$ cat src/rtl/io_port_fifo_responder.sv
// io_port_fifo_responder: per-port show-ahead FIFOs that back the datapath's
// predicated I/O, with ready flags decoded only from registered counts.

module io_port_fifo #(
    parameter int WORD_WIDTH = 36,
    parameter int DEPTH      = 4,
    parameter int ADDR_WIDTH = 2
) (
    input  logic                  clock,
    input  logic                  reset_n,
    input  logic                  push_req,
    input  logic                  pop_req,
    input  logic [WORD_WIDTH-1:0] wdata,
    output logic [WORD_WIDTH-1:0] rdata,
    output logic                  full,
    output logic                  nonempty
);
    localparam logic [ADDR_WIDTH:0] FULL_COUNT = (ADDR_WIDTH+1)'(DEPTH);

    logic [WORD_WIDTH-1:0] mem [DEPTH];
    logic [ADDR_WIDTH-1:0] wr_ptr, rd_ptr;
    logic [ADDR_WIDTH:0]   count;
    logic                  push, pop;

    assign full     = count == FULL_COUNT;
    assign nonempty = count != '0;
    // Full is the pre-cycle value, so a pop never frees room for a same-cycle push.
    assign push     = push_req & ~full;
    assign pop      = pop_req & nonempty;
    assign rdata    = mem[rd_ptr];

    always_ff @(posedge clock or negedge reset_n) begin
        if (!reset_n) begin
            wr_ptr <= '0;
            rd_ptr <= '0;
            count  <= '0;
        end else begin
            if (push) wr_ptr <= wr_ptr + 1'b1;
            if (pop) rd_ptr <= rd_ptr + 1'b1;
            if (push != pop) count <= push ? count + 1'b1 : count - 1'b1;
        end
    end

    always_ff @(posedge clock) begin
        if (push) mem[wr_ptr] <= wdata;
    end
endmodule

module io_port_fifo_responder #(
    parameter int WORD_WIDTH = 36,
    parameter int PORT_COUNT = 4,
    parameter int DEPTH      = 4,
    parameter int ADDR_WIDTH = 2
) (
    input  logic                             clock,
    input  logic                             reset_n,
    output logic [PORT_COUNT-1:0]            read_EF,
    input  logic [PORT_COUNT-1:0]            io_rden,
    output logic [PORT_COUNT*WORD_WIDTH-1:0] io_rdata,
    output logic [PORT_COUNT-1:0]            write_EF,
    input  logic [PORT_COUNT-1:0]            io_wren,
    input  logic [PORT_COUNT*WORD_WIDTH-1:0] io_wdata,
    input  logic [PORT_COUNT-1:0]            in_valid,
    output logic [PORT_COUNT-1:0]            in_ready,
    input  logic [PORT_COUNT*WORD_WIDTH-1:0] in_data,
    output logic [PORT_COUNT-1:0]            out_valid,
    input  logic [PORT_COUNT-1:0]            out_ready,
    output logic [PORT_COUNT*WORD_WIDTH-1:0] out_data,
    output logic [PORT_COUNT-1:0]            overflow,
    output logic [PORT_COUNT-1:0]            underflow
);
    logic [PORT_COUNT-1:0] rd_full, wr_full;

    for (genvar i = 0; i < PORT_COUNT; i++) begin : g_port
        io_port_fifo #(.WORD_WIDTH(WORD_WIDTH), .DEPTH(DEPTH), .ADDR_WIDTH(ADDR_WIDTH)) u_rd (
            .clock(clock), .reset_n(reset_n),
            .push_req(in_valid[i]), .pop_req(io_rden[i]),
            .wdata(in_data[i*WORD_WIDTH +: WORD_WIDTH]),
            .rdata(io_rdata[i*WORD_WIDTH +: WORD_WIDTH]),
            .full(rd_full[i]), .nonempty(read_EF[i])
        );
        io_port_fifo #(.WORD_WIDTH(WORD_WIDTH), .DEPTH(DEPTH), .ADDR_WIDTH(ADDR_WIDTH)) u_wr (
            .clock(clock), .reset_n(reset_n),
            .push_req(io_wren[i]), .pop_req(out_ready[i]),
            .wdata(io_wdata[i*WORD_WIDTH +: WORD_WIDTH]),
            .rdata(out_data[i*WORD_WIDTH +: WORD_WIDTH]),
            .full(wr_full[i]), .nonempty(out_valid[i])
        );
    end

    assign in_ready = ~rd_full;
    assign write_EF = ~wr_full;

    // Sticky predication-bug flags; only reset clears them.
    always_ff @(posedge clock or negedge reset_n) begin
        if (!reset_n) begin
            overflow  <= '0;
            underflow <= '0;
        end else begin
            overflow  <= overflow | (io_wren & wr_full);
            underflow <= underflow | (io_rden & ~read_EF);
        end
    end
endmodule

$ cat config.mk
export PLATFORM = asap7
export DESIGN_NAME = io_port_fifo_responder
export DESIGN_NICKNAME = d
export VERILOG_FILES = /design/src/rtl/io_port_fifo_responder.sv
export SDC_FILE = /design/constraint.sdc
export NUM_CORES = 1
export LEC_CHECK = 0
export BUFFER_PORTS_ARGS = -buffer_cell BUFx2_ASAP7_75t_R
export CAP_MARGIN = 40
export CORE_AREA = 1.5 1.5 49.9 40.4
export CORNER = BC
export CTS_BUF_LIST = BUFx8_ASAP7_75t_R
export CTS_CLUSTER_DIAMETER = 30
export CTS_CLUSTER_SIZE = 30
export DETAILED_ROUTE_END_ITERATION = 8
export DIE_AREA = 0 0 51.4 41.9
export PLACE_DENSITY = 0.6
export SLEW_MARGIN = 20
export SYNTH_ARGS = -nofsm -noshare
export SYNTH_HDL_FRONTEND = slang
export SYNTH_SLANG_ARGS = --single-unit
$ cat constraint.sdc
# times in ps, capacitances in fF
create_clock -name clock -period 230 [get_ports clock]
set_clock_uncertainty 10 [all_clocks]
set_input_delay 34.5 -clock clock [delete_from_list [all_inputs] [get_ports clock]]
set_output_delay 34.5 -clock clock [all_outputs]
set_load 1 [all_outputs]
==> results of run 1 <==
routing by layer:
metal	part of all wire	wire [um]
M2	0.40	8200
M3	0.47	9600
M4	0.11	2160
M5	0.029	592
M6	0	0
M7	0	0
power by group through the flow:
stage               clock [mW]  sequential, mW  combinational [mW]
floorplan                    0            18.2                19.2
global placement             0            18.5                23.5
detailed placement           0            18.5                23.6
CTS                       3.51            18.2                27.4
global route              3.68            18.4                29.5
finish                    3.45            18.2                28.2
logic make-up after synthesis:
family	Yosys count	synth area share
and+or+nand+nor	1858	0.204
other	1	0.0000547
buffers and inverters	1102	0.0869
DFF	1216	0.450
xor gates and xnor gates	40	0.00802
AOI/OAI and AO/OA	2104	0.250
worst max-delay path by stage:
stage          slack [ps]                         to
2_1_floorplan          38  g_port[1].u_wr.mem[1][26]
3_3_place_gp           17              out_data[113]
3_5_place_dp           15              out_data[113]
4_1_cts               -76              io_rdata[140]
5_1_grt               -81               io_rdata[15]
6_report              -66              io_rdata[124]
registers in the layout, summed over array words and instances, names as in the netlist:
register / count
g_port.u_wr.rd_ptr: 8
g_port.u_rd.count: 12
g_port.u_rd.rd_ptr: 8
g_port.u_wr.wr_ptr: 8
overflow: 4
g_port.u_wr.count: 12
g_port.u_wr.mem: 576
underflow: 4
g_port.u_rd.mem: 576
g_port.u_rd.wr_ptr: 8
per-stage QoR:
stage	TNS [ps]	setup slack, ps	std cells
after floorplan	0	38.4	6384
after global placement	0	16.5	7110
after detailed placement	0	15.4	7110
after CTS	-20009	-75.5	8746
after global routing	-21486	-81.1	9029
final	-16558	-66.5	9029
synth_stat cells:
master and n:
AND2x2_ASAP7_75t_R 60, AND3x1_ASAP7_75t_R 310, AO21x1_ASAP7_75t_R 1378, AO21x2_ASAP7_75t_R 82
AO22x1_ASAP7_75t_R 1, AO32x1_ASAP7_75t_R 2, AOI21x1_ASAP7_75t_R 40, AOI22x1_ASAP7_75t_R 2
BUFx2_ASAP7_75t_R 302, BUFx3_ASAP7_75t_R 88, BUFx4f_ASAP7_75t_R 49, BUFx6f_ASAP7_75t_R 42
BUFx8_ASAP7_75t_R 6, DFFASRHQNx1_ASAP7_75t_R 64, DFFHQNx1_ASAP7_75t_R 1152, INVx1_ASAP7_75t_R 615
NAND2x1_ASAP7_75t_R 553, NAND2x2_ASAP7_75t_R 14, NAND3x1_ASAP7_75t_R 1, NOR2x1_ASAP7_75t_R 877
OA211x2_ASAP7_75t_R 325, OA21x2_ASAP7_75t_R 260, OAI21x1_ASAP7_75t_R 14, OR2x2_ASAP7_75t_R 15
OR2x4_ASAP7_75t_R 1, OR3x1_ASAP7_75t_R 26, OR3x2_ASAP7_75t_R 1, TIEHIx1_ASAP7_75t_R 1
XNOR2x2_ASAP7_75t_R 32, XOR2x2_ASAP7_75t_R 8
area by class of cell:
| type | count | area, sq um | share of cell area |
|---|---|---|---|
| Clock buffer | 49 | 8.57 | 0.00848 |
| Clock inverter | 18 | 1.12 | 0.00111 |
| Inverter | 615 | 26.9 | 0.0266 |
| Multi-Input combinational cell | 4002 | 372 | 0.368 |
| Sequential cell | 1216 | 360 | 0.356 |
| Tap cell | 358 | 10.4 | 0.0103 |
| Tie cell | 64 | 2.80 | 0.00277 |
| Timing Repair Buffer | 2707 | 229 | 0.226 |
critical path, delay by kind of cell (launching register included):
kind / cells / cell delay (ps)
buffers and inverters: 4 / 66
DFF: 1 / 50
AOI/OAI and AO/OA: 2 / 47
and+or+nand+nor: 1 / 6
what timing repair did:
action                                  CTS  global route
pin swaps                                 6            31
setup buffers                            38             6
endpoints found under the hold margin  1234           326
gates resized for setup                 381           151
cloned                                   72            16
hold buffers                           1459           267
setup endpoints to repair               304           304
==> results.txt, run 1 <==
Status: complete, but fails checks
Failing checks: setup timing
Clock transition at path regs: 26 ps
Cell type contributing the most total cell area after synthesis: DFFHQNx1_ASAP7_75t_R
Drt first pass iters: 4
Worst reg2reg path startpoint: g_port[1].u_rd.count[1]
Top area cells in the synthesized netlist: DFFHQNx1_ASAP7_75t_R 42%, AO21x1_ASAP7_75t_R 15%, NOR2x1_ASAP7_75t_R 9.6%
Most Crowded Layer GR: M2
Post-detail-place hpwl: 12700 um
Startpoint type of the worst setup path: flop
M3 Use GR: 0.213
Global-route wire length before repair: 30700 um
Post-layout util: 0.541
GRT Resource Usage Total: 0.108
Global placement routability congestion: 0.554
Top-area cell type share of the netlist area: 0.420
Slew Viols, Final: 0
Routed WL: 20500 um
Worst EP arrival: 252 ps
Cell Rows: 143
Area of the core: 1870 sq um
Post-synthesis sequential element count: 1216
Crit path max-delay cell type: DFFASRHQNx1_ASAP7_75t_R
Worst-Skew Late Latency: 81 ps
Worst Hold Slack: 8.63 ps
Share of synthesized area occupied by flip-flops and latches: 0.450
Switching part of the total: 0.351
Commonest cells after routing, fill and taps aside: 2123 x BUFx2_ASAP7_75t_R, 1372 x AO21x1_ASAP7_75t_R, 1152 x DFFHQNx1_ASAP7_75t_R
Number of antenna cells inserted: 0
Worst setup path category: reg2out
Clock tree from TritonCTS: done
Setup repair after global routing missed its margin: yes
F_max: 3370 MHz
Vertical die dimension: 41.9 um
Synthesis-to-layout area growth: 26.4%
Count of synthesis-stage warnings from yosys: 1
IR Drop Worst-Case VDD: 22600 uV
WL/cell: 2.28 um
Number of max-cap violations: 0
Most Frequent Cell on Critical Path: BUFx12f_ASAP7_75t_R
Final net count: 8958
Final critical path time including I/O delays and setup: 296 ps
Summed area of non-filler cells in the final layout: 1010 sq um
Width of the die: 51.4 um
Worst setup slack for register-to-register paths: 9 ps
Total number of vias: 63700
Critical Path Fanout Max: 7
Post-Syn Area per Cell: 0.127 sq um
Remaining global-route overflow: 0
Count of fill cells added during filler insertion: 9621
CTS root buf: BUFx8_ASAP7_75t_R
R2R Path End: g_port[1].u_rd.mem[3][12]
Total CTS buffers: 46
Sequential share of power: 0.365
Number of endpoints failing setup at the final stage: 303
Buffers added on ports: 617
Crit. Startpoint: g_port[3].u_rd.rd_ptr[0]
Total die area: 2150 sq um
Clock sink total: 1216
Initial standard-cell utilization of the core: 0.428
CP max stage delay: 50 ps
Slew of the pin with the lowest slew margin: 123 ps
Fraction of the cycle the final worst path needs: 1.29
PnR Total Power: 49.8 mW
Number of buffers on the longest clock path: 3
Comb pwr share: 0.566
Critical path data required time: 186 ps
Number of instances in the synthesized netlist: 6321
Net Switching: 17.5 mW
Leakage power: 609 nW
Share of layout cells above drive strength 1: 0.414
Netlist Area Pre-Place: 800 sq um
DRC: 0
Via density per instance: 7.05
Area post-placement: 843 sq um
Relative slew margins: 0.615
Maximum number of pins on one net before global-route repair: 53
Antenna Nets Post-Route: 0
Count of unique library cells instantiated by Yosys: 30
H-tree level count: 2
Post-route worst setup slack: -66.5 ps
M4 Usage GRT: 0.0286
Internal power component: 32.3 mW
Clock share of power: 0.069
Setup crit end kind: primary output
Number of cells on the worst reg-to-reg path: 6
Commonest non-fill, non-tap cell in the layout: BUFx2_ASAP7_75t_R
Power Density: 49300 nW/um^2
Top Ports: 618
Worst hold path type: in2async
Critical-path cell list: BUFx6f > BUFx12f > BUFx12f > NAND2x1 > OA211x2 > AO21x2 > BUFx3
Number of DRC markers in iteration 0: 1237
Number of global-route vias before repair: 56800
GRT M2 Usage: 0.266
Final hold violation count: 0
(Power assumes the default switching activity.)
==> run 2: changes to the inputs <==
- clock period: 230 -> 320 ps (I/O delays scaled with it)
==> run 2 against run 1 <==
The flow still finishes with violations (setup timing). Cell area shrank 5.6%. Wire length decreased by 5.3%. Hold slack improved by 2.0 ps. Final cell count down 5.4%. First-iteration DRC count increased by 3.1%. Non-clock buffer count fell by 490. Flip-flop and latch count did not move. Register-to-register slack better by 55 ps. Via count shrank 4.4%. Global-route usage fell by 0.48 points. Largest power group unchanged.
==> results.txt, run 2 (synthesized netlist as in run 1, its figures left out) <==
Worst hold path type: in2reg
Status: complete, but fails checks
Internal power component: 21.8 mW
Clock share of power: 0.072
Commonest cells after routing, fill and taps aside: 2006 x BUFx2_ASAP7_75t_R, 1372 x AO21x1_ASAP7_75t_R, 1152 x DFFHQNx1_ASAP7_75t_R
Width of the die: 51.4 um
Number of DRC markers in iteration 0: 1275
Maximum number of pins on one net before global-route repair: 73
Antenna Nets Post-Route: 0
Buffers added on ports: 617
Post-layout util: 0.511
Relative slew margins: 0.433
Setup TNS: -88.4 ps
Slew Viols, Final: 0
Number of antenna cells inserted: 0
Total number of vias: 60900
Clock transition at path regs: 27 ps
Vertical die dimension: 41.9 um
Clock sink total: 1216
Final critical path time including I/O delays and setup: 333 ps
Initial standard-cell utilization of the core: 0.428
WL/cell: 2.28 um
Cell Rows: 143
Top Ports: 618
Setup repair after global routing missed its margin: yes
Sequential share of power: 0.387
Worst EP arrival: 275 ps
Setup crit end kind: primary output
CTS root buf: BUFx8_ASAP7_75t_R
Startpoint type of the worst setup path: flop
DRC: 0
Number of global-route vias before repair: 54700
Top Registers: g_port.u_rd.mem x576, g_port.u_wr.mem x576
Power Density: 35500 nW/um^2
Remaining global-route overflow: 0
Final hold violation count: 0
Clock tree from TritonCTS: done
Global placement routability congestion: 0.547
PnR Total Power: 33.9 mW
Via density per instance: 7.13
IR Drop Worst-Case VDD: 16700 uV
Number of buffers on the longest clock path: 3
F_max: 3010 MHz
Switching part of the total: 0.357
Routed WL: 19500 um
H-tree level count: 2
Global-route wire length before repair: 29400 um
Worst-Skew Late Latency: 79 ps
Total CTS buffers: 46
Share of layout cells above drive strength 1: 0.377
Number of max-cap violations: 0
Final net count: 8468
Total die area: 2150 sq um
Number of endpoints failing setup at the final stage: 9
Leakage power: 562 nW
Post-detail-place hpwl: 12300 um
Worst setup path category: reg2out
Synthesis-to-layout area growth: 19.3%
Area of the core: 1870 sq um
Critical path data required time: 262 ps
Critical Path Fanout Max: 53
Slew of the pin with the lowest slew margin: 181 ps
GRT Resource Usage Total: 0.103
Fraction of the cycle the final worst path needs: 1.04
Commonest non-fill, non-tap cell in the layout: BUFx2_ASAP7_75t_R
Comb pwr share: 0.541
Post-route worst setup slack: -12.7 ps
Failing checks: setup timing
Net Switching: 12.1 mW
Number of cells after detailed placement: 7029
Drt first pass iters: 5
Final standard cell count with taps included and fillers excluded: 8539
==> run 2: cell count changes in the layout (fill, tap and decap cells not counted), moves of 5 or more <==
cell                 change
BUFx2_ASAP7_75t_R      -117
BUFx12f_ASAP7_75t_R     -67
AND2x4_ASAP7_75t_R       +5
NAND2x1_ASAP7_75t_R     +16
BUFx6f_ASAP7_75t_R      -46
BUFx3_ASAP7_75t_R      -240
BUFx4f_ASAP7_75t_R      -27
AND2x2_ASAP7_75t_R       -5
NAND2x2_ASAP7_75t_R     -16
==> run 2: worst max-delay path: stages, from the launching register on <==
cell,delay (ps)
DFFASRHQNx1_ASAP7_75t_R,45
BUFx6f_ASAP7_75t_R,20
BUFx16f_ASAP7_75t_R,19
NAND2x1_ASAP7_75t_R,26
OA211x2_ASAP7_75t_R,23
AO21x1_ASAP7_75t_R,12
BUFx2_ASAP7_75t_R,14
==> run 2: per-stage QoR <==
stage	setup slack [ps]	area, sq um	hold WS [ps]
2_1_floorplan	118	803	21.1
3_3_place_gp	69.5	833	27.1
3_5_place_dp	71.2	833	27.4
4_1_cts	-3.32	948	0.0235
5_1_grt	-10.5	955	2.98
6_report	-12.7	955	10.7
==> run 2: area by class of cell <==
cell class,count,area [sq um]
Clock buffer,47,8.22
Clock inverter,20,1.24
Fill cell,9679,913
Inverter,615,26.9
Multi-Input combinational cell,4002,372
Sequential cell,1216,360
Tap cell,358,10.4
Tie cell,64,2.80
Timing Repair Buffer,2217,173
==> run 2: path summary, 6_finish.rpt <==
kind | cells after the start | slack [ps] | start | endpoint
worst max-delay path | 6 | -13 | g_port[2].u_rd.rd_ptr[0] | io_rdata[77]
worst min-delay path | 5 | 11 | io_rden[2] | g_port[2].u_rd.count[1]
worst max register to register | 6 | 64 | g_port[0].u_rd.count[0] | g_port[0].u_rd.mem[2][8]
worst min register to register | 1 | 28 | overflow[1] | overflow[1]
max in group asynchronous | 5 | 239 | reset_n | g_port[3].u_wr.rd_ptr[0]
min in group asynchronous | 5 | 14 | reset_n | g_port[3].u_rd.count[0]
==> run 2: power by group through the flow <==
stage	Combinational, mW	Clock [mW]	Sequential [mW]
2_1_floorplan	13.8	0	13.1
3_3_place_gp	16.5	0	13.4
3_5_place_dp	16.5	0	13.4
4_1_cts	18.0	2.49	13.1
5_1_grt	19.2	2.62	13.3
6_report	18.3	2.45	13.1
==> run 2: routing by layer <==
layer  vias to the layer above  routed length, um  GRT usage
M7                           -                  0          0
M4                         478               1950     0.0255
M2                       32900               8040      0.259
M5                           2                602     0.0197
M3                        3213               8860      0.200
M6                           2                  0          0
M1                       24300                  -          -
==> run 2: timing repair <==
item                                   in CTS  in global routing
resized for setup                          50                 87
endpoints found under the hold margin    1237                  0
pin swaps                                   0                 15
cloned                                      6                 14
hold buffers                             1403                  0
setup buffers                              16                  4
setup endpoints to repair                 256                121
==> run 3: changes to the inputs <==
- CORE_AREA: 1.5 1.5 49.9 40.4 -> 1.5 1.5 64.9 52.4
- DIE_AREA: 0 0 51.4 41.9 -> 0 0 66.4 53.9
- PLACE_DENSITY: 0.6 -> 0.39
- SLEW_MARGIN: 20 -> 30
==> run 3 against run 2 <==
The flow now finishes without violations. Sequential share of layout area fell by 2.0 points. Register-to-register slack barely moved. Final cell count rose by 7.3%. Via count rose by 3.2%. Utilization fell by 20 points. Worst setup slack improved by 15 ps. Flip-flop and latch count did not move. Combinational power rose by 9.8%. Cell area rose by 5.7%. Count of clock-buffer cells in the layout rose by 2. Clock power rose by 4%.
==> results.txt, run 3 (synthesized netlist as in run 1, its figures left out) <==
Worst-Skew Late Latency: 85 ps
Worst EP arrival: 260 ps
Routed WL: 23800 um
Total die area: 3580 sq um
Number of cells after detailed placement: 7239
Status: finished, final reports clean
Post-route worst setup slack: 1.82 ps
Pre-CTS worst setup slack: 66.5 ps
Number of global-route vias before repair: 56400
Width of the die: 66.4 um
Antenna Nets Post-Route: 0
Final critical path time including I/O delays and setup: 318 ps
Post-layout util: 0.314
Clock share of power: 0.072
Power Density: 35500 nW/um^2
Final net count: 8882
Summed area of non-filler cells in the final layout: 1010 sq um
Top Registers: g_port.u_rd.mem x576, g_port.u_wr.mem x576
Top Ports: 618
Number of DRC markers in iteration 0: 924
Worst setup slack for register-to-register paths: 63 ps
Slew of the pin with the lowest slew margin: 138 ps
Post-detail-place hpwl: 14300 um
Remaining global-route overflow: 0
Clock sink total: 1216
Final standard cell count with taps included and fillers excluded: 9160
Global-route wire length before repair: 33500 um
DRC: 0
H-tree level count: 2
Sink of the worst hold path: g_port[2].u_wr.count[0]
Buffers added on ports: 617
Final hold violation count: 0
GRT Resource Usage Total: 0.0744
Synthesis-to-layout area growth: 26.1%
Maximum number of pins on one net before global-route repair: 73
Cell Rows: 188
R2R Path End: g_port[3].u_rd.mem[3][16]
Worst reg2reg path startpoint: g_port[3].u_rd.wr_ptr[1]
CTS root buf: BUFx8_ASAP7_75t_R
Global placement routability congestion: 0.539
Clock tree from TritonCTS: done
Worst setup path category: reg2out
Drt first pass iters: 6
Number of max-cap violations: 0
Number of endpoints failing setup at the final stage: 0
Total CTS buffers: 46
F_max: 3140 MHz
Leakage power: 601 nW
Setup repair after global routing missed its margin: yes
Startpoint type of the worst setup path: flop
Worst hold path type: in2reg
Commonest non-fill, non-tap cell in the layout: BUFx2_ASAP7_75t_R
Internal power component: 23.0 mW
Switching part of the total: 0.359
Setup crit end kind: primary output
Via density per instance: 6.86
IR Drop Worst-Case VDD: 7410 uV
Net Switching: 12.8 mW
Total number of vias: 62800
Worst hold start: out_ready[2]
Number of antenna cells inserted: 0
Fraction of the cycle the final worst path needs: 0.994
Area of the core: 3220 sq um
Number of buffers on the longest clock path: 3
Relative slew margins: 0.568
Vertical die dimension: 53.9 um
Share of layout cells above drive strength 1: 0.413
Area post-placement: 840 sq um
Initial standard-cell utilization of the core: 0.249
Critical Path Fanout Max: 13
WL/cell: 2.60 um
Comb pwr share: 0.562
Number of cells on the worst reg-to-reg path: 7
Clock transition at path regs: 29 ps
Cell count of the worst hold path: 5
Commonest cells after routing, fill and taps aside: 2181 x BUFx2_ASAP7_75t_R, 1364 x AO21x1_ASAP7_75t_R, 1152 x DFFHQNx1_ASAP7_75t_R
Slew Viols, Final: 0
Sequential share of power: 0.367
Critical path data required time: 262 ps
[run 3: cell types whose count changed in the layout (fill, tap and decap cells not counted), sizes merged]
cell and delta:
INV -3, BUF +416
[run 3: cell type report]
| cell class | count | area (sq um) |
|---|---|---|
| clock inverters | 17 | 1.08 |
| flip-flops and latches | 1216 | 360 |
| multi-input cells | 4002 | 374 |
| inverters | 615 | 27.1 |
| repair buffers | 2631 | 219 |
| well taps | 566 | 16.5 |
| fillers | 15400 | 2210 |
| tie cells | 64 | 2.80 |
| clock buffers | 49 | 8.57 |
[run 3: power groups by stage]
stage               sequential, mW  combinational (mW)  clock, mW
floorplan                     13.1                13.8          0
global placement              13.4                16.9          0
detailed placement            13.4                16.9          0
CTS                           13.1                19.4       2.66
global route                  13.3                21.2       2.80
finish                        13.1                20.1       2.56
[run 3: metal layers]
layer | wire (um) | global-route usage | vias to the layer above | part of all wire
M2 | 10500 | 0.180 | 34600 | 0.44
M1 | - | - | 25100 | -
M4 | 1440 | 0.0156 | 531 | 0.061
M7 | 0 | 0 | - | 0
M5 | 807 | 0.0192 | 12 | 0.034
M6 | 24 | 0.000737 | 0 | 0.0010
M3 | 11000 | 0.147 | 2554 | 0.46
[run 3: stage by stage]
stage	hold slack, ps	power [mW]	setup TNS, ps
2_1_floorplan	21.1	26.9	0
3_3_place_gp	27.1	30.3	0
3_5_place_dp	27.6	30.3	0
4_1_cts	-48.5	35.1	-2265
5_1_grt	0.101	37.3	-2102
6_report	12.5	35.8	0
[run 3: how the worst max path moves through the flow]
stage / startpoint / end / slack (ps)
finish: g_port[1].u_wr.rd_ptr[0] / out_data[49] / 2
global placement: g_port[1].u_wr.rd_ptr[0] / out_data[60] / 77
CTS: g_port[1].u_wr.rd_ptr[0] / out_data[41] / -18
detailed placement: g_port[2].u_wr.rd_ptr[0] / out_data[74] / 67
floorplan: g_port[0].u_wr.rd_ptr[0] / out_data[10] / 118
global route: g_port[2].u_wr.rd_ptr[0] / out_data[82] / -16
[run 3: what timing repair did]
action,CTS,global route
cloned,47,40
hold buffers,1477,246
hold endpoints to repair,1231,266
setup endpoints to repair,288,268
pin swaps,20,25
setup buffers,30,20
gates resized for setup,300,195
[run 3: worst max-delay path: stages (launching register included)]
cell	delay, ps
DFFASRHQNx1_ASAP7_75t_R	50
BUFx3_ASAP7_75t_R	19
BUFx6f_ASAP7_75t_R	16
BUFx10_ASAP7_75t_R	23
NAND2x1_ASAP7_75t_R	11
OA21x2_ASAP7_75t_R	17
AO21x1_ASAP7_75t_R	18
BUFx3_ASAP7_75t_R	16
